The PDK used here is IHP SG13G2 with a modified .lib file: the timing, capacitance and power values were changed, while the .lef, .gds and wire RC files are unchanged. All results below are for the modified .lib, and differ from what the original PDK gives.

### config.mk
export PLATFORM = ihp-sg13g2
export DESIGN_NAME = tmc4671_spi_slave
export DESIGN_NICKNAME = d
export VERILOG_FILES = /design/src/rtl/tmc4671_spi_slave.sv
export SDC_FILE = /design/constraint.sdc
export NUM_CORES = 1
export LEC_CHECK = 0
export BUFFER_PORTS_ARGS = -buffer_cell sg13g2_buf_2
export CORE_ASPECT_RATIO = 0.75
export CORE_MARGIN = 20
export CORE_UTILIZATION = 60
export CTS_CLUSTER_SIZE = 8
export DETAILED_ROUTE_END_ITERATION = 10
export GPL_TIMING_DRIVEN = 1
export HOLD_SLACK_MARGIN = 0.02
export LIB_FILES = /design/modified/sg13g2_stdcell_typ_1p20V_25C.lib
export PLACE_DENSITY = 0.85
export SYNTH_ARGS = -nofsm -noshare
export SYNTH_HDL_FRONTEND = slang
export SYNTH_SLANG_ARGS = --single-unit
### constraint.sdc
create_clock -name clk -period 1.9 [get_ports clk]
set_input_delay 0.095 -clock clk [delete_from_list [all_inputs] [get_ports clk]]
set_output_delay 0.095 -clock clk [all_outputs]
set_load 0.02 [all_outputs]
### src/rtl/tmc4671_spi_slave.sv
// TMC4671 datagram SPI responder (mode 3, MSB first, 40-bit frames).
// Oversamples SCK/MOSI/nSCS on clk, decodes write strobes and read requests,
// and returns a status byte followed by read data on MISO.
module tmc4671_spi_slave #(
    parameter int SYNC_STAGES = 2,
    parameter int RD_LATENCY  = 2
) (
    input  logic        clk,
    input  logic        reset,
    input  logic        SCK,
    input  logic        MOSI,
    output logic        MISO,
    output logic        miso_oe,
    input  logic        nSCS,
    input  logic [7:0]  status,
    output logic        rd_req,
    output logic [6:0]  rd_addr,
    input  logic [31:0] rd_data,
    output logic        wr_valid,
    output logic [6:0]  wr_addr,
    output logic [31:0] wr_data,
    output logic        frame_err
);

    typedef enum logic [2:0] {
        WAIT_IDLE,
        IDLE,
        ADDR,
        DATA,
        DONE,
        ERR
    } state_t;

    state_t                 state;
    logic [SYNC_STAGES-1:0] sck_sync;
    logic [SYNC_STAGES-1:0] mosi_sync;
    logic [SYNC_STAGES-1:0] nscs_sync;
    logic                   sck_d;
    logic                   nscs_d;
    logic [39:0]            tx_shift;
    logic [39:0]            rx_shift;
    logic [5:0]             bit_cnt;
    logic [2:0]             lat_cnt;

    logic sck_s, mosi_s, nscs_s;
    logic sck_rise, sck_fall, nscs_rise, nscs_fall;

    assign sck_s     = sck_sync[SYNC_STAGES-1];
    assign mosi_s    = mosi_sync[SYNC_STAGES-1];
    assign nscs_s    = nscs_sync[SYNC_STAGES-1];
    assign sck_rise  = sck_s & ~sck_d;
    assign sck_fall  = ~sck_s & sck_d;
    assign nscs_rise = nscs_s & ~nscs_d;
    assign nscs_fall = ~nscs_s & nscs_d;

    // Pin synchronizers plus edge-detect registers. nSCS resets to the
    // asserted level so a chip select still low after reset is not seen as
    // a fresh frame start.
    always_ff @(posedge clk or negedge reset) begin
        if (!reset) begin
            sck_sync  <= '1;
            mosi_sync <= '0;
            nscs_sync <= '0;
            sck_d     <= 1'b1;
            nscs_d    <= 1'b0;
        end else begin
            sck_sync  <= {sck_sync[SYNC_STAGES-2:0], SCK};
            mosi_sync <= {mosi_sync[SYNC_STAGES-2:0], MOSI};
            nscs_sync <= {nscs_sync[SYNC_STAGES-2:0], nSCS};
            sck_d     <= sck_s;
            nscs_d    <= nscs_s;
        end
    end

    // Frame state machine with registered outputs and shift registers.
    always_ff @(posedge clk or negedge reset) begin
        if (!reset) begin
            state     <= WAIT_IDLE;
            MISO      <= 1'b0;
            miso_oe   <= 1'b0;
            rd_req    <= 1'b0;
            rd_addr   <= '0;
            wr_valid  <= 1'b0;
            wr_addr   <= '0;
            wr_data   <= '0;
            frame_err <= 1'b0;
            tx_shift  <= '0;
            rx_shift  <= '0;
            bit_cnt   <= '0;
            lat_cnt   <= '0;
        end else begin
            rd_req    <= 1'b0;
            wr_valid  <= 1'b0;
            frame_err <= 1'b0;
            if (lat_cnt != 3'd0)
                lat_cnt <= lat_cnt - 3'd1;

            case (state)
                WAIT_IDLE: begin
                    miso_oe <= 1'b0;
                    MISO    <= 1'b0;
                    if (nscs_s)
                        state <= IDLE;
                end
                IDLE: begin
                    if (nscs_fall) begin
                        tx_shift <= {status, 32'h0};
                        bit_cnt  <= '0;
                        lat_cnt  <= '0;
                        miso_oe  <= 1'b1;
                        MISO     <= 1'b0;
                        state    <= ADDR;
                    end
                end
                ADDR, DATA: begin
                    // nSCS rise takes priority over a coincident SCK rise.
                    if (nscs_rise) begin
                        frame_err <= 1'b1;
                        miso_oe   <= 1'b0;
                        MISO      <= 1'b0;
                        lat_cnt   <= '0;
                        state     <= ERR;
                    end else begin
                        if (sck_fall) begin
                            MISO     <= tx_shift[39];
                            tx_shift <= {tx_shift[38:0], 1'b0};
                        end
                        if (sck_rise) begin
                            rx_shift <= {rx_shift[38:0], mosi_s};
                            bit_cnt  <= bit_cnt + 6'd1;
                            if (state == ADDR && bit_cnt == 6'd7) begin
                                rd_req  <= 1'b1;
                                rd_addr <= {rx_shift[5:0], mosi_s};
                                lat_cnt <= 3'(RD_LATENCY);
                                state   <= DATA;
                            end else if (state == DATA && bit_cnt == 6'd39) begin
                                state <= DONE;
                            end
                        end
                    end
                end
                DONE: begin
                    if (nscs_rise) begin
                        if (rx_shift[39]) begin
                            wr_valid <= 1'b1;
                            wr_addr  <= rx_shift[38:32];
                            wr_data  <= rx_shift[31:0];
                        end
                        miso_oe <= 1'b0;
                        MISO    <= 1'b0;
                        state   <= IDLE;
                    end else if (sck_rise) begin
                        bit_cnt   <= 6'd41;
                        frame_err <= 1'b1;
                        state     <= ERR;
                    end
                end
                ERR: begin
                    if (nscs_s) begin
                        miso_oe <= 1'b0;
                        MISO    <= 1'b0;
                        state   <= IDLE;
                    end
                end
                default: state <= WAIT_IDLE;
            endcase

            // Read data lands in the payload bits once the latency expires,
            // after the status byte has been shifted out.
            if (state == DATA && lat_cnt == 3'd1)
                tx_shift[39:8] <= rd_data;
        end
    end

endmodule

### ihp-sg13g2_excerpts/config.mk
# From ihp-sg13g2/config.mk (excerpt)
# A value set with ?= is a default, which the design's own settings replace.
export DONT_USE_CELLS += \
sg13g2_lgcp_1 \
sg13g2_sighold \
sg13g2_slgcp_1 \
sg13g2_dfrbp_2
export IO_PLACER_V ?= Metal2
export IO_PLACER_H ?= Metal3
export MIN_ROUTING_LAYER    ?= Metal2
export MAX_ROUTING_LAYER    ?= Metal5
### ihp-sg13g2_excerpts/tech.lef
# From ihp-sg13g2/lef/sg13g2_tech.lef (excerpt)
LAYER Metal1
  TYPE ROUTING ;
  DIRECTION HORIZONTAL ;
  PITCH 0.42 ;
  WIDTH 0.16 ;
END Metal1
LAYER Metal2
  TYPE ROUTING ;
  DIRECTION VERTICAL ;
  PITCH 0.48 ;
  WIDTH 0.20 ;
END Metal2
LAYER Metal3
  TYPE ROUTING ;
  DIRECTION HORIZONTAL ;
  PITCH 0.42 ;
  WIDTH 0.20 ;
END Metal3
LAYER Metal4
  TYPE ROUTING ;
  DIRECTION VERTICAL ;
  PITCH 0.48 ;
  WIDTH 0.20 ;
END Metal4
LAYER Metal5
  TYPE ROUTING ;
  DIRECTION HORIZONTAL ;
  PITCH 0.42 ;
  WIDTH 0.20 ;
END Metal5
# From ihp-sg13g2/lef/sg13g2_stdcell.lef (excerpt)
SITE CoreSite
  CLASS CORE ;
  SIZE 0.48 BY 3.78 ;
END CoreSite
### ihp-sg13g2_excerpts/setRC.tcl
# From ihp-sg13g2/setRC.tcl (excerpt)
# Resistance in kohm and capacitance in pF, per um of wire. Final timing uses extracted values instead.
set_layer_rc -layer Metal2 -resistance 2.53519E-03 -capacitance 1.69121E-04
set_layer_rc -layer Metal3 -resistance 1.54329E-03 -capacitance 1.82832E-04
set_layer_rc -layer Metal4 -resistance 6.31424E-04 -capacitance 1.66454E-04
set_layer_rc -layer Metal5 -resistance 6.84051E-04 -capacitance 8.57431E-05
set_wire_rc -signal -resistance 2.07259E-03 -capacitance 1.73072E-04
set_wire_rc -clock -resistance 2.48603E-03 -capacitance 1.44812E-04
### ihp-sg13g2_excerpts/modified/cells.lib
/* modified .lib: these are not the original PDK's values */
/* Excerpt of the modified library that the flow read. It holds, for a selection of cell families,
   the type with the most instances after synthesis (run 1). It also covers part of the worst setup
   path after synthesis (run 1). Some of that path's arcs have their delay table, with only the
   index points near the path's slews and loads. Where several tables fit an arc's edges, the
   slowest sets its delay; tables that set no delay on this path are left out. Further tables are
   examples, with their first few index points only. Other cells, attributes and tables are omitted.
   */
/* /design/modified/sg13g2_stdcell_typ_1p20V_25C.lib (modified) */
library (sg13g2_stdcell_typ_1p20V_25C) {
  delay_model : table_lookup;
  capacitive_load_unit (1,pf);
  leakage_power_unit : "1pW";
  time_unit : "1ns";
  voltage_unit : "1V";
  nom_voltage : 1.2;
  power_lut_template (POWER_7x7ds1) {
    variable_1 : input_transition_time;
    variable_2 : total_output_net_capacitance;
  }
  lu_table_template (TIMING_DELAY_7x7ds1) {
    variable_1 : input_net_transition;
    variable_2 : total_output_net_capacitance;
  }
  power_lut_template (passive_POWER_7x1ds1) {
    variable_1 : input_transition_time;
  }
  cell (sg13g2_a21oi_1) {
    area : 9.072;
    cell_leakage_power : 89.2921;
    pin (Y) {
      direction : "output";
      function : "!((A1*A2)+B1)";
      timing () {
        related_pin : "A1";
        timing_sense : negative_unate;
        timing_type : combinational;
        cell_rise (TIMING_DELAY_7x7ds1) {
          index_1 ("0.0186, 0.0966");
          index_2 ("0.001, 0.0234");
          values ( \
            "0.0342444, 0.130453", \
            "0.0530329, 0.154148" \
          );
        }
      }
    }
    pin (A1) {
      direction : "input";
      capacitance : 0.00310434;
    }
    pin (A2) {
      direction : "input";
      capacitance : 0.00314097;
    }
    pin (B1) {
      direction : "input";
      capacitance : 0.00296464;
    }
  }
  cell (sg13g2_and2_1) {
    area : 9.072;
    cell_leakage_power : 66.0528;
    pin (X) {
      direction : "output";
      function : "(A*B)";
    }
    pin (A) {
      direction : "input";
      capacitance : 0.00355958;
    }
    pin (B) {
      direction : "input";
      capacitance : 0.00355057;
    }
  }
  cell (sg13g2_and4_1) {
    area : 14.5152;
    pin (X) {
      direction : "output";
      function : "(A*B*C*D)";
      timing () {
        related_pin : "D";
        timing_sense : positive_unate;
        timing_type : combinational;
        cell_rise (TIMING_DELAY_7x7ds1) {
          index_1 ("0.0186, 0.0966, 0.174");
          index_2 ("0.001, 0.0234, 0.039");
          values ( \
            "0.162016, 0.258117, 0.310929", \
            "0.194438, 0.290984, 0.343648", \
            "0.218251, 0.31601, 0.368661" \
          );
        }
      }
    }
    pin (A) {
      direction : "input";
      capacitance : 0.00331768;
    }
    pin (B) {
      direction : "input";
      capacitance : 0.00349411;
    }
    pin (C) {
      direction : "input";
      capacitance : 0.00348767;
    }
    pin (D) {
      direction : "input";
      capacitance : 0.00349881;
    }
  }
  cell (sg13g2_buf_4) {
    area : 14.5152;
    cell_leakage_power : 151.809;
    pin (X) {
      direction : "output";
      function : "A";
    }
    pin (A) {
      direction : "input";
      capacitance : 0.00381321;
    }
  }
  cell (sg13g2_buf_8) {
    area : 23.5872;
    pin (X) {
      direction : "output";
      function : "A";
      timing () {
        related_pin : "A";
        timing_sense : positive_unate;
        timing_type : combinational;
        cell_rise (TIMING_DELAY_7x7ds1) {
          index_1 ("0.0186, 0.0966, 0.174");
          index_2 ("0.001, 0.1872, 0.312");
          values ( \
            "0.0514008, 0.118414, 0.158772", \
            "0.0861842, 0.154279, 0.1945", \
            "0.108814, 0.178716, 0.21885" \
          );
        }
      }
    }
    pin (A) {
      direction : "input";
      capacitance : 0.00882275;
    }
  }
  cell (sg13g2_dfrbpq_1) {
    area : 48.9888;
    cell_leakage_power : 387.992;
    pin (Q) {
      direction : "output";
      function : "IQ";
      timing () {
        related_pin : "CLK";
        timing_sense : non_unate;
        timing_type : rising_edge;
        cell_rise (TIMING_DELAY_7x7ds1) {
          index_1 ("0.0186, 0.0966");
          index_2 ("0.001, 0.0234");
          values ( \
            "0.173506, 0.245927", \
            "0.21521, 0.288269" \
          );
        }
      }
    }
    pin (CLK) {
      direction : "input";
      capacitance : 0.00321283;
      internal_power () {
        rise_power (passive_POWER_7x1ds1) {
          index_1 ("0.0186, 0.0966, 0.174");
          values ( \
            "0.00950025, 0.00916803, 0.00919073" \
          );
        }
      }
    }
    pin (D) {
      direction : "input";
      capacitance : 0.00164676;
    }
    pin (RESET_B) {
      direction : "input";
      capacitance : 0.00590053;
    }
    ff (IQ,IQN) {
      clear : "RESET_B'";
      clocked_on : "CLK";
      next_state : "D";
    }
  }
  cell (sg13g2_inv_1) {
    area : 5.4432;
    cell_leakage_power : 61.1131;
    pin (Y) {
      direction : "output";
      function : "!(A)";
      timing () {
        related_pin : "A";
        timing_sense : negative_unate;
        timing_type : combinational;
        cell_rise (TIMING_DELAY_7x7ds1) {
          index_1 ("0.0186, 0.0966, 0.174");
          index_2 ("0.001, 0.0234, 0.039");
          values ( \
            "0.0131614, 0.054334, 0.0820077", \
            "0.0254934, 0.0815226, 0.110299", \
            "0.031654, 0.103059, 0.135192" \
          );
        }
      }
    }
    pin (A) {
      direction : "input";
      capacitance : 0.00361299;
    }
  }
  cell (sg13g2_mux2_1) {
    area : 18.144;
    cell_leakage_power : 182.291;
    pin (X) {
      direction : "output";
      function : "(!S*A0)+(S*A1)";
      timing () {
        related_pin : "A0";
        timing_sense : positive_unate;
        timing_type : combinational;
        cell_fall (TIMING_DELAY_7x7ds1) {
          index_1 ("0.0186, 0.0966");
          index_2 ("0.001, 0.0234, 0.039");
          values ( \
            "0.0923261, 0.163035, 0.198638", \
            "0.122344, 0.194089, 0.22987" \
          );
        }
      }
      timing () {
        related_pin : "S";
        timing_sense : negative_unate;
        timing_type : combinational;
        when : "(A0 * !A1)";
        cell_fall (TIMING_DELAY_7x7ds1) {
          index_1 ("0.0186, 0.0966, 0.174");
          index_2 ("0.001, 0.0234, 0.039");
          values ( \
            "0.131677, 0.19445, 0.22877", \
            "0.163392, 0.226097, 0.260534", \
            "0.183603, 0.246195, 0.280773" \
          );
        }
      }
      internal_power () {
        related_pin : "S";
        rise_power (POWER_7x7ds1) {
          index_1 ("0.0186, 0.0966, 0.174");
          index_2 ("0.001, 0.0234, 0.039");
          values ( \
            "0.00880447, 0.00917365, 0.00920032", \
            "0.00871587, 0.00906633, 0.00912298", \
            "0.0086856, 0.00896739, 0.00902714" \
          );
        }
      }
    }
    pin (A0) {
      direction : "input";
      capacitance : 0.00272494;
    }
    pin (A1) {
      direction : "input";
      capacitance : 0.00282692;
    }
    pin (S) {
      direction : "input";
      capacitance : 0.0049493;
    }
  }
  cell (sg13g2_nand2_1) {
    area : 7.2576;
    cell_leakage_power : 39.8103;
    pin (Y) {
      direction : "output";
      function : "!(A*B)";
      timing () {
        related_pin : "A";
        timing_sense : negative_unate;
        timing_type : combinational;
        cell_rise (TIMING_DELAY_7x7ds1) {
          index_1 ("0.0186, 0.0966, 0.174");
          index_2 ("0.001, 0.0234");
          values ( \
            "0.0193103, 0.0738313", \
            "0.0371498, 0.110086", \
            "0.0460524, 0.138812" \
          );
        }
      }
      internal_power () {
        related_pin : "B";
        rise_power (POWER_7x7ds1) {
          index_1 ("0.0186, 0.0966");
          index_2 ("0.001, 0.0234");
          values ( \
            "0.00216751, 0.00233145", \
            "0.001998, 0.00218019" \
          );
        }
      }
    }
    pin (A) {
      direction : "input";
      capacitance : 0.00398258;
    }
    pin (B) {
      direction : "input";
      capacitance : 0.00410981;
    }
  }
  cell (sg13g2_nor2_1) {
    area : 7.2576;
    cell_leakage_power : 38.1448;
    pin (Y) {
      direction : "output";
      function : "!(A+B)";
    }
    pin (A) {
      direction : "input";
      capacitance : 0.00425695;
    }
    pin (B) {
      direction : "input";
      capacitance : 0.00408668;
    }
  }
  cell (sg13g2_nor2b_2) {
    area : 12.7008;
    pin (Y) {
      direction : "output";
      function : "!(A+!B_N)";
      timing () {
        related_pin : "B_N";
        timing_sense : positive_unate;
        timing_type : combinational;
        cell_rise (TIMING_DELAY_7x7ds1) {
          index_1 ("0.0186, 0.0966");
          index_2 ("0.001, 0.0468, 0.078");
          values ( \
            "0.0597035, 0.162626, 0.230873", \
            "0.0886038, 0.191617, 0.26008" \
          );
        }
      }
    }
    pin (A) {
      direction : "input";
      capacitance : 0.00794031;
    }
    pin (B_N) {
      direction : "input";
      capacitance : 0.00375266;
    }
  }
  cell (sg13g2_o21ai_1) {
    area : 9.072;
    cell_leakage_power : 87.3816;
    pin (Y) {
      direction : "output";
      function : "!((A1+A2)*B1)";
      timing () {
        related_pin : "A1";
        timing_sense : negative_unate;
        timing_type : combinational;
        cell_rise (TIMING_DELAY_7x7ds1) {
          index_1 ("0.0186, 0.0966, 0.174");
          index_2 ("0.001, 0.0234");
          values ( \
            "0.0594889, 0.199028", \
            "0.08486, 0.227868", \
            "0.101357, 0.252551" \
          );
        }
      }
    }
    pin (A1) {
      direction : "input";
      capacitance : 0.00323669;
    }
    pin (A2) {
      direction : "input";
      capacitance : 0.00320698;
    }
    pin (B1) {
      direction : "input";
      capacitance : 0.00308124;
    }
  }
  cell (sg13g2_or2_1) {
    area : 9.072;
    cell_leakage_power : 72.3838;
    pin (X) {
      direction : "output";
      function : "(A+B)";
      timing () {
        related_pin : "A";
        timing_sense : positive_unate;
        timing_type : combinational;
        cell_rise (TIMING_DELAY_7x7ds1) {
          index_1 ("0.0186, 0.0966, 0.174");
          index_2 ("0.001, 0.0234");
          values ( \
            "0.045657, 0.0990962", \
            "0.0757596, 0.129623", \
            "0.0951726, 0.14974" \
          );
        }
      }
    }
    pin (A) {
      direction : "input";
      capacitance : 0.00283906;
    }
    pin (B) {
      direction : "input";
      capacitance : 0.00264169;
    }
  }
  cell (sg13g2_xnor2_1) {
    area : 14.5152;
    cell_leakage_power : 101.279;
    pin (Y) {
      direction : "output";
      function : "!(A^B)";
      timing () {
        related_pin : "A";
        timing_sense : non_unate;
        timing_type : combinational;
        cell_rise (TIMING_DELAY_7x7ds1) {
          index_1 ("0.0186, 0.0966");
          index_2 ("0.001, 0.0234");
          values ( \
            "0.0364454, 0.124898", \
            "0.0548983, 0.146451" \
          );
        }
      }
    }
    pin (A) {
      direction : "input";
      capacitance : 0.00764563;
    }
    pin (B) {
      direction : "input";
      capacitance : 0.0069201;
    }
  }
}
(results with the modified .lib)
# After elaboration in Yosys (flattened, before gate mapping)
# Index checks and enable logic that the tools add are counted.
# classes
add_sub_neg,2
eq_ne,25
n_mux,45
bitwise,9
reduce_logical,22
# ops
operator,count
$mux 40,3
$pmux 40 s2,1
$mux 3,13
$mux 32,1
$mux 6,5
$ne 3x3->1 const B,6
$pmux 6 s3,1
$mux 1,16
$ne 2x2->1 const B,8
$reduce_and 4->1,4
$pmux 3 s4,1
$reduce_and 5->1,2
$reduce_bool 3->1,3
$add 6x1->6 const B,1
$eq 3x1->1 const B,2
$eq 3x2->1 const B,2
$eq 3x3->1 const B,2
$eq 6x3->1 const B,1
$eq 6x6->1 const B,1
$pmux 3 s2,1
$reduce_and 3->1,2
$reduce_and 6->1,1
$not 1->1,5
$pmux 1 s5,1
other kinds (13),20
# word_totals
register_bits,151
in_bits,45
out_inout_bits,51

# Depth between registers and ports, before layout
# Gate-level depths: netlist (run 1).
# logic_depth
depth_word,7
ltp_mapped,8

# Worst setup path after synthesis (run 1)
# OpenSTA, ideal clock, no wires.
# synth_timing
path_kind,flip-flop to flip-flop
from,register state[0]
to,register tx_shift[36]
setup_time_ps,135
t_arrival_ps,961
t_required_ps,1765
slack_ps,804
stages_incl_launch_ff,7
n_path_buf,2
period_less_slack_ps,1096
path_cell_list,dfrbpq_1 nor2b_2 and4_1 buf_8 buf_8 mux2_1 mux2_1
# synth_between
elab_chain_cells,4
# synth_lines
item,line_no,text
"start, declared",34,state_t state;
"start signal, assigned",78,state <= WAIT_IDLE;
"start signal, assigned",103,state <= IDLE;
"start signal, assigned",112,state <= ADDR;
$eq 3x2->1 (on tied branches),"98, 170",
$reduce_or 2->1 or $logic_and 1x1->1 (tied branches),"98, 170",
$ne 3x3->1 (no line) (tied with other cells),-,
$reduce_and 4->1 (no line) or $mux 32 (tied branches),-,
"end signal, assigned",107,"tx_shift <= {status, 32'h0};"
"end signal, assigned",126,"tx_shift <= {tx_shift[38:0], 1'b0};"
"end signal, assigned",171,tx_shift[39:8] <= rd_data;
"end, declared",40,logic [39:0] tx_shift;
# Parallel ways exist; a longest one is shown, timed or not.
# A chain may end at the register's enable or synchronous reset.

# Worst setup path after layout (run 1)
# layout_timing
from,register state[2]
to,register tx_shift[19]
# Same word-level chain as after synthesis.

# Use of the excerpt's cells after synthesis (run 1)
# synth_cell_usage
lib_cell,count,total_area_um2
dfrbpq_1,143,7005.4
mux2_1,134,2431.3
nand2_1,58,420.9
o21ai_1,42,381.0
buf_4,13,188.7
a21oi_1,9,81.6
nor2_1,9,65.3
inv_1,9,49.0
buf_8,8,188.7
and2_1,3,27.2
and4_1,2,29.0
nor2b_2,2,25.4
xnor2_1,1,14.5
or2_1,1,9.1
other types (14),49,502.5
total,483,11419.8

# Slew, load and delay along the worst setup path after synthesis (run 1)
# OpenSTA, ideal clock, no wires.
# synth_path_start
path_kind,flip-flop to flip-flop
launch_clock_arrival_ns,0.0000
# synth_path_arcs
lib_cell,pins,edges,input_transition_ns,load_cap_pF,arc_delay_ns
dfrbpq_1,CLK to Q,rise to rise,0.0000,0.0078,0.1855
nor2b_2,B_N to Y,rise to rise,0.0480,0.0221,0.1180
and4_1,D to X,rise to rise,0.0866,0.0118,0.2366
buf_8,A to X,rise to rise,0.0841,0.0586,0.1016
buf_8,A to X,rise to rise,0.0411,0.0449,0.0773
mux2_1,S to X,rise to fall,0.0336,0.0027,0.1425
mux2_1,A0 to X,fall to fall,0.0328,0.0017,0.0999
# synth_capture
t_arrival_ns,0.9613
t_required_ns,1.7653
slack_ns,0.8040

(results with the modified .lib)
==> impl_results.md, run 1 <==
- Num CTS Buffers: 49
- Int Pwr: 6840 µW
- GRT Util Overall: 0.0859
- Share of layout cells above drive strength 1: 0.227
- CP cell instances: nor2b_2 > and4_1 > buf_1 > buf_1 > buf_1 > o21ai_1 > mux2_1
- Routed wire length: 20000 µm
- Total power: 8530 µW
- Max-fanout violation count: 1
- Routed Antenna Nets: 0
- Clk_skew: 4.97 ps
- Setup TNS: 0 ps
- Delay-heaviest family, CP: buffers and inverters
- Initial core utilization: 0.634
- Number of max-cap violations: 0
- Status: finished with violations
- Sequential Power Share: 0.460
- Maximum fanout along the worst path: 8
- CTS clk-pin slew, worst paths: 20 ps
- Core Rows: 30
- Clock power share: 0.447
- Die area: around 32000 µm²
- Vias in the first global route: 4654
- Register bit total from synthesis: 143
- Synthesized area: 11400 µm²
- Combinational share of power: 0.094
- Commonest non-fill, non-tap cell in the layout: dfrbpq_1
- Via count: 4305
- Clock Sinks: 143
- Fmax: between 0.6 and 0.7 GHz
- Post-Syn Nets: between 500 and 600
- Largest net degree at the start of global routing: 17
- Syn_area_per_cell: 23.6 µm²
- Via density: 6.26
- Rel. slew slack: 0.875
- First-pass GRT wire length: 31700 µm
- Worst setup SP type: flop
- GR Overflow Total: 0
- Sequential element share of the synthesized area: 0.613
- Nets@finish: 720
- Post-Synthesis Cells: 483
- Critical path type: flop to flop
- Hold crit path type: input port to flop
- Final period utilization: 0.842
- Critical path's largest stage delay: 320 ps
- Area Growth Syn to Fin: 23.6%
- Fin. max-slew vios: 0
- # setup viols final: 0
- Number of H-tree levels: 5
- Die Y: roughly 160 µm
- 1st-pass router iterations: 4
- Fillers: 665
- Failing checks: max-fanout violations
- DR WL/cell: 29.1 µm
- Dpl hpwl: 13900 µm
- Post-route DRC: 0
- CP bufs+invs: 3
- Port buffer count: 95
- Commonest non-fill, non-tap cells in the layout: dfrbpq_1, mux2_1, buf_2
- Clk Latency, worst-skew pair: 340 ps
- Gpl congestion: 0.507
- CP max stage cell: and4_1
- Crit path DAT: 1800 ps
- CTS Buffer Depth: 3
- Antenna violations before repair: 0
- Power density cells: a little over 600 nW/µm²
- Worst-Margin Slew: approximately 310 ps
- Core Box Area: 18000 µm²
- I/O pins: 96
- N_taps: 0
- Maximum vdd drop: between 8000 and 9000 µV
- Final Hold Viols: 0
- Yosys cell types: 28
- Root Buffer: buf_8
- Die Wd: 199 µm
- RSZ-0062 raised after global routing: no
- Switching pwr: 1680 µW
- Static Leak: 0.206 µW
- Post-layout min period: 1600 ps
- CTS tree: done
- ANT cells: 0
- Initial detailed-routing violation count: 227
- Ys Warns: 1
- Req. time, crit path: 2100 ps
- Crit-path most repeated cell: buf_1
- Worst setup EP type: flop
- Final cell utilization of the core: 0.784
- Switching share of power: 0.197
sequential cells by signal (all words and copies together), names as in the netlist, 2 cells and up:
name	flops
wr_data	32
wr_addr	7
mosi_sync	2
lat_cnt	3
rx_shift	40
nscs_sync	2
sck_sync	2
state	3
rd_addr	7
tx_shift	32
bit_cnt	6
worst paths after layout:
check / start / to / slack, ps / cells after the start
setup / recovery: state[2] / tx_shift[19] / 300 / 7
hold / removal: rd_data[2] / tx_shift[10] / 30 / 4
setup reg to reg: state[2] / tx_shift[19] / 300 / 7
hold reg to reg: nscs_sync[0] / nscs_sync[1] / 210 / 0
max in group asynchronous: reset / rx_shift[18] / 1240 / 4
min in group asynchronous: reset / tx_shift[32] / 140 / 2
worst min-delay path, cell delays in order:
cell and delay, ps:
buf_2 60, nand2_1 30, o21ai_1 40, mux2_1 100
cell families after synthesis:
logic type | after synthesis | share of synthesized area
and+or+nand+nor | 104 | 0.0750
DFF | 143 | 0.613
buffers and inverters | 39 | 0.0443
AOI/OAI and AO/OA | 62 | 0.0531
xor gates and xnor gates | 1 | 0.00127
muxes | 134 | 0.213
Yosys cell counts:
cell / count / share of area
a21o_1: 5 / 0.0056
nand3_1: 10 / 0.0079
and2_1: 3 / 0.0024
buf_2: 8 / 0.0064
a21oi_1: 9 / 0.0071
and4_1: 2 / 0.0025
and3_1: 2 / 0.0022
mux2_1: 134 / 0.21
a221oi_1: 2 / 0.0025
nand2_1: 58 / 0.037
nor2b_2: 2 / 0.0022
nand2b_1: 5 / 0.0040
or2_1: 1 / 0.00079
inv_1: 9 / 0.0043
nor3_1: 5 / 0.0040
a22oi_1: 2 / 0.0019
nor4_1: 1 / 0.00095
nor2_1: 9 / 0.0057
buf_8: 8 / 0.017
o21ai_1: 42 / 0.033
xnor2_1: 1 / 0.0013
buf_4: 13 / 0.017
nor2b_1: 4 / 0.0032
a21oi_2: 2 / 0.0025
buf_1: 1 / 0.00064
dfrbpq_1: 143 / 0.61
nor2_2: 1 / 0.00095
nand2b_2: 1 / 0.0013
per-stage QoR:
stage          cells  cell area, µm²  worst slack [ps]  hold slack, ps
6_report         688           14100               300            31.1
5_1_grt          688           14100               171            22.6
4_1_cts          688           14100               331            20.2
3_5_place_dp     608           12300               369             187
3_3_place_gp     608           12300               432             186
2_1_floorplan    483           11400               804             131
cell type report:
cell class | instances | area, µm² | area share
inverters | 9 | 49.0 | 0.00347
clock buffers | 49 | 1500 | 0.107
repair buffers | 171 | 1570 | 0.111
multi-input cells | 301 | 3910 | 0.277
flip-flops and latches | 143 | 7010 | 0.496
clock inverters | 15 | 81.6 | 0.00578
layer usage:
metal,vias up,routed length (µm),track usage
Metal5,-,64,0.000662
Metal4,4,635,0.00110
Metal3,111,8310,0.131
Metal2,1995,11000,0.220
Metal1,2195,-,-
what timing repair did:
item | 4_1_cts | 5_1_grt
endpoints found under the hold margin | 16 | 0
gates resized for setup | 0 | 0
setup buffers | 0 | 0
endpoints found under the setup margin | 0 | 0
hold buffers | 16 | 0
power by group through the flow:
stage	sequential (µW)	clock, µW	combinational, µW
final	3920	3810	799
after global placement	3930	0	745
after CTS	3920	3840	796
after global routing	3940	3980	858
after floorplan	3890	0	661
after detailed placement	3940	0	768
(Power assumes the default switching activity.)
==> run 2, diff against run 1 <==
--- a/config.mk
+++ b/config.mk
@@ -8,13 +8,13 @@
 export BUFFER_PORTS_ARGS = -buffer_cell sg13g2_buf_2
 export CORE_ASPECT_RATIO = 0.75
 export CORE_MARGIN = 20
-export CORE_UTILIZATION = 60
+export CORE_UTILIZATION = 51
 export CTS_CLUSTER_SIZE = 8
 export DETAILED_ROUTE_END_ITERATION = 10
 export GPL_TIMING_DRIVEN = 1
 export HOLD_SLACK_MARGIN = 0.02
 export LIB_FILES = /design/modified/sg13g2_stdcell_typ_1p20V_25C.lib
-export PLACE_DENSITY = 0.85
+export PLACE_DENSITY = 0.77
 export SYNTH_ARGS = -nofsm -noshare
 export SYNTH_HDL_FRONTEND = slang
 export SYNTH_SLANG_ARGS = --single-unit
==> constraint.sdc (replaced) <==
create_clock -name clk -period 1.3 [get_ports clk]
set_input_delay 0.065 -clock clk [delete_from_list [all_inputs] [get_ports clk]]
set_output_delay 0.065 -clock clk [all_outputs]
set_load 0.02 [all_outputs]
(results with the modified .lib)
==> impl_results.md, run 2 (synthesis gave the netlist of run 1 again) <==
- Dpl hpwl: 14100 µm (+0.82%)
- RSZ-0062 raised after global routing: yes
- Root Buffer: buf_8
- Share of layout cells above drive strength 1: 0.255 (+0.0284)
- Top reg by flops: rx_shift
- Gpl congestion: 0.494 (-2.6%)
- Antenna violations before repair: 0 (unchanged)
- Number of H-tree levels: 5 (unchanged)
- Largest net degree at the start of global routing: 17 (unchanged)
- Final Hold Viols: 0 (unchanged)
- GRT Util Overall: 0.0735 (-0.0124)
- Hold crit path type: input port to flop
- Die area: 36100 µm² (+14%)
- Biggest regs: rx_shift: 40 flops, tx_shift: 32 flops, wr_data: 32 flops
- Routed Antenna Nets: 0 (unchanged)
- Via density: 5.99 (-4.2%)
- Total power: 12600 µW (+48%)
- GR Overflow Total: 0 (unchanged)
- Clk Latency, worst-skew pair: 330 ps (about the same)
- Number of max-cap violations: 0 (unchanged)
- Area Growth Syn to Fin: 30.4%
- Min Hold Slack: 95.1 ps (+64.0 ps)
- Port buffer count: 95 (unchanged)
- Worst setup EP type: flop
- Via count: 4392 (+2.0%)
- Maximum vdd drop: 15400 µV (+84%)
- Power density cells: 847 nW/µm² (+40%)
- Routed wire length: 19800 µm (-0.86%)
- Worst setup SP type: flop
- Clock Sinks: 143 (unchanged)
- Final period utilization: 0.942 (+0.0995)
- Core Rows: 33 (+10%)
- Fillers: 907 (+36%)
- Vias in the first global route: 4739 (+1.8%)
- Number of flip-flops in the largest register: 40 (unchanged)
- Crit path DAT: 1420 ps (-380 ps)
- Commonest non-fill, non-tap cells in the layout: dfrbpq_1, mux2_1, buf_2
- Req. time, crit path: 1500 ps (-600 ps)
- Critical path type: flop to flop
- Rel. slew slack: 0.865 (-0.00985)
- # setup viols final: 0 (unchanged)
- DR WL/cell: 27.1 µm (-6.9%)
- Die Wd: 213 µm (+6.8%)
- Commonest non-fill, non-tap cell in the layout: dfrbpq_1
- Max-fanout violation count: 1 (unchanged)
- Maximum fanout along the worst path: 8 (unchanged)
- Initial detailed-routing violation count: 205 (-9.7%)
- Initial core utilization: 0.531 (-0.103)
- N_taps: 0 (unchanged)
- CTS clk-pin slew, worst paths: 20 ps (about the same)
- Failing checks: max-fanout violations
- First-pass GRT wire length: 30900 µm (-2.6%)
- Num CTS Buffers: 49 (unchanged)
- 1st-pass router iterations: 4 (unchanged)
- Status: finished with violations
- Post-route DRC: 0 (unchanged)
- CTS tree: done
- Static Leak: 0.295 µW (+43%)
- Fmax: 0.817 GHz (+31%)
- Clk_skew: 5.31 ps (+0.334 ps)
- I/O pins: 96 (unchanged)
- Post-layout min period: 1220 ps (-376 ps)
- Fin. max-slew vios: 0 (unchanged)
- CTS Buffer Depth: 3 (unchanged)
- ANT cells: 0 (unchanged)
- Core Box Area: 21500 µm² (+19%)
- Worst-Margin Slew: 338 ps (+24.7 ps)
- Die Y: 170 µm (+6.3%)
- Nets@finish: 765 (+6.3%)
-- run 2: changes by cell type in the layout (fill, tap and decap cells not counted) --
cell | previous run | this run
and3_1 | 2 | 1
buf_4 | 0 | 6
buf_1 | 54 | 51
nor2b_1 | 4 | 3
buf_2 | 101 | 111
buf_8 | 33 | 46
and3_2 | 0 | 1
dlygate4sd3_1 | 16 | 35
nor2b_2 | 2 | 3
-- run 2: worst max-delay path: stages, from the launching register on --
cell and delay (ps):
dfrbpq_1 220, buf_2 110, nor2b_2 40, buf_1 90, and3_2 150, a21oi_2 130, buf_2 180, mux2_1 180
-- run 2: repair_timing --
item	4_1_cts	5_1_grt
setup buffers	0	2
gates resized for setup	0	7
hold buffers	35	0
endpoints found under the hold margin	35	0
endpoints found under the setup margin	0	30
-- run 2: final cells by class --
class | count | area (µm²) | area share
inverters | 9 | 49.0 | 0.00329
clock inverters | 15 | 81.6 | 0.00548
repair buffers | 216 | 2340 | 0.157
multi-input cells | 301 | 3910 | 0.263
flip-flops and latches | 143 | 7010 | 0.470
clock buffers | 49 | 1500 | 0.101
-- run 2: metrics by stage --
stage                util  setup TNS, ps  worst slack (ps)  instances  cell area [µm²]
floorplan               -              0               204        483            11400
global placement    0.591              0              70.4        632            12700
CTS                 0.691              0              6.99        731            14900
finish              0.693              0              76.0        733            14900
global route        0.693          -13.7             -9.22        733            14900
detailed placement  0.591              0              10.9        632            12700
-- run 2: final timing paths --
check,startpoint,to,slack [ps],cells past startpoint
worst min-delay path,status[2],tx_shift[34],100,4
worst min register to register,nscs_sync[0],nscs_sync[1],210,0
worst max-delay path,state[2],tx_shift[19],80,7
min in group asynchronous,reset,rx_shift[20],110,2
max in group asynchronous,reset,bit_cnt[3],780,4
worst max register to register,state[2],tx_shift[19],80,7
-- run 2: layer usage --
layer | wire, µm | track usage
Metal2 | 10900 | 0.187
Metal3 | 8380 | 0.113
Metal4 | 531 | 0.00336
Metal5 | 0 | 0
-- run 2: power breakdown --
part           total [µW]  switching [µW]  internal [µW]
registers            5710             175           5540
clock network        5560            1670           3890
logic                1350             649            701
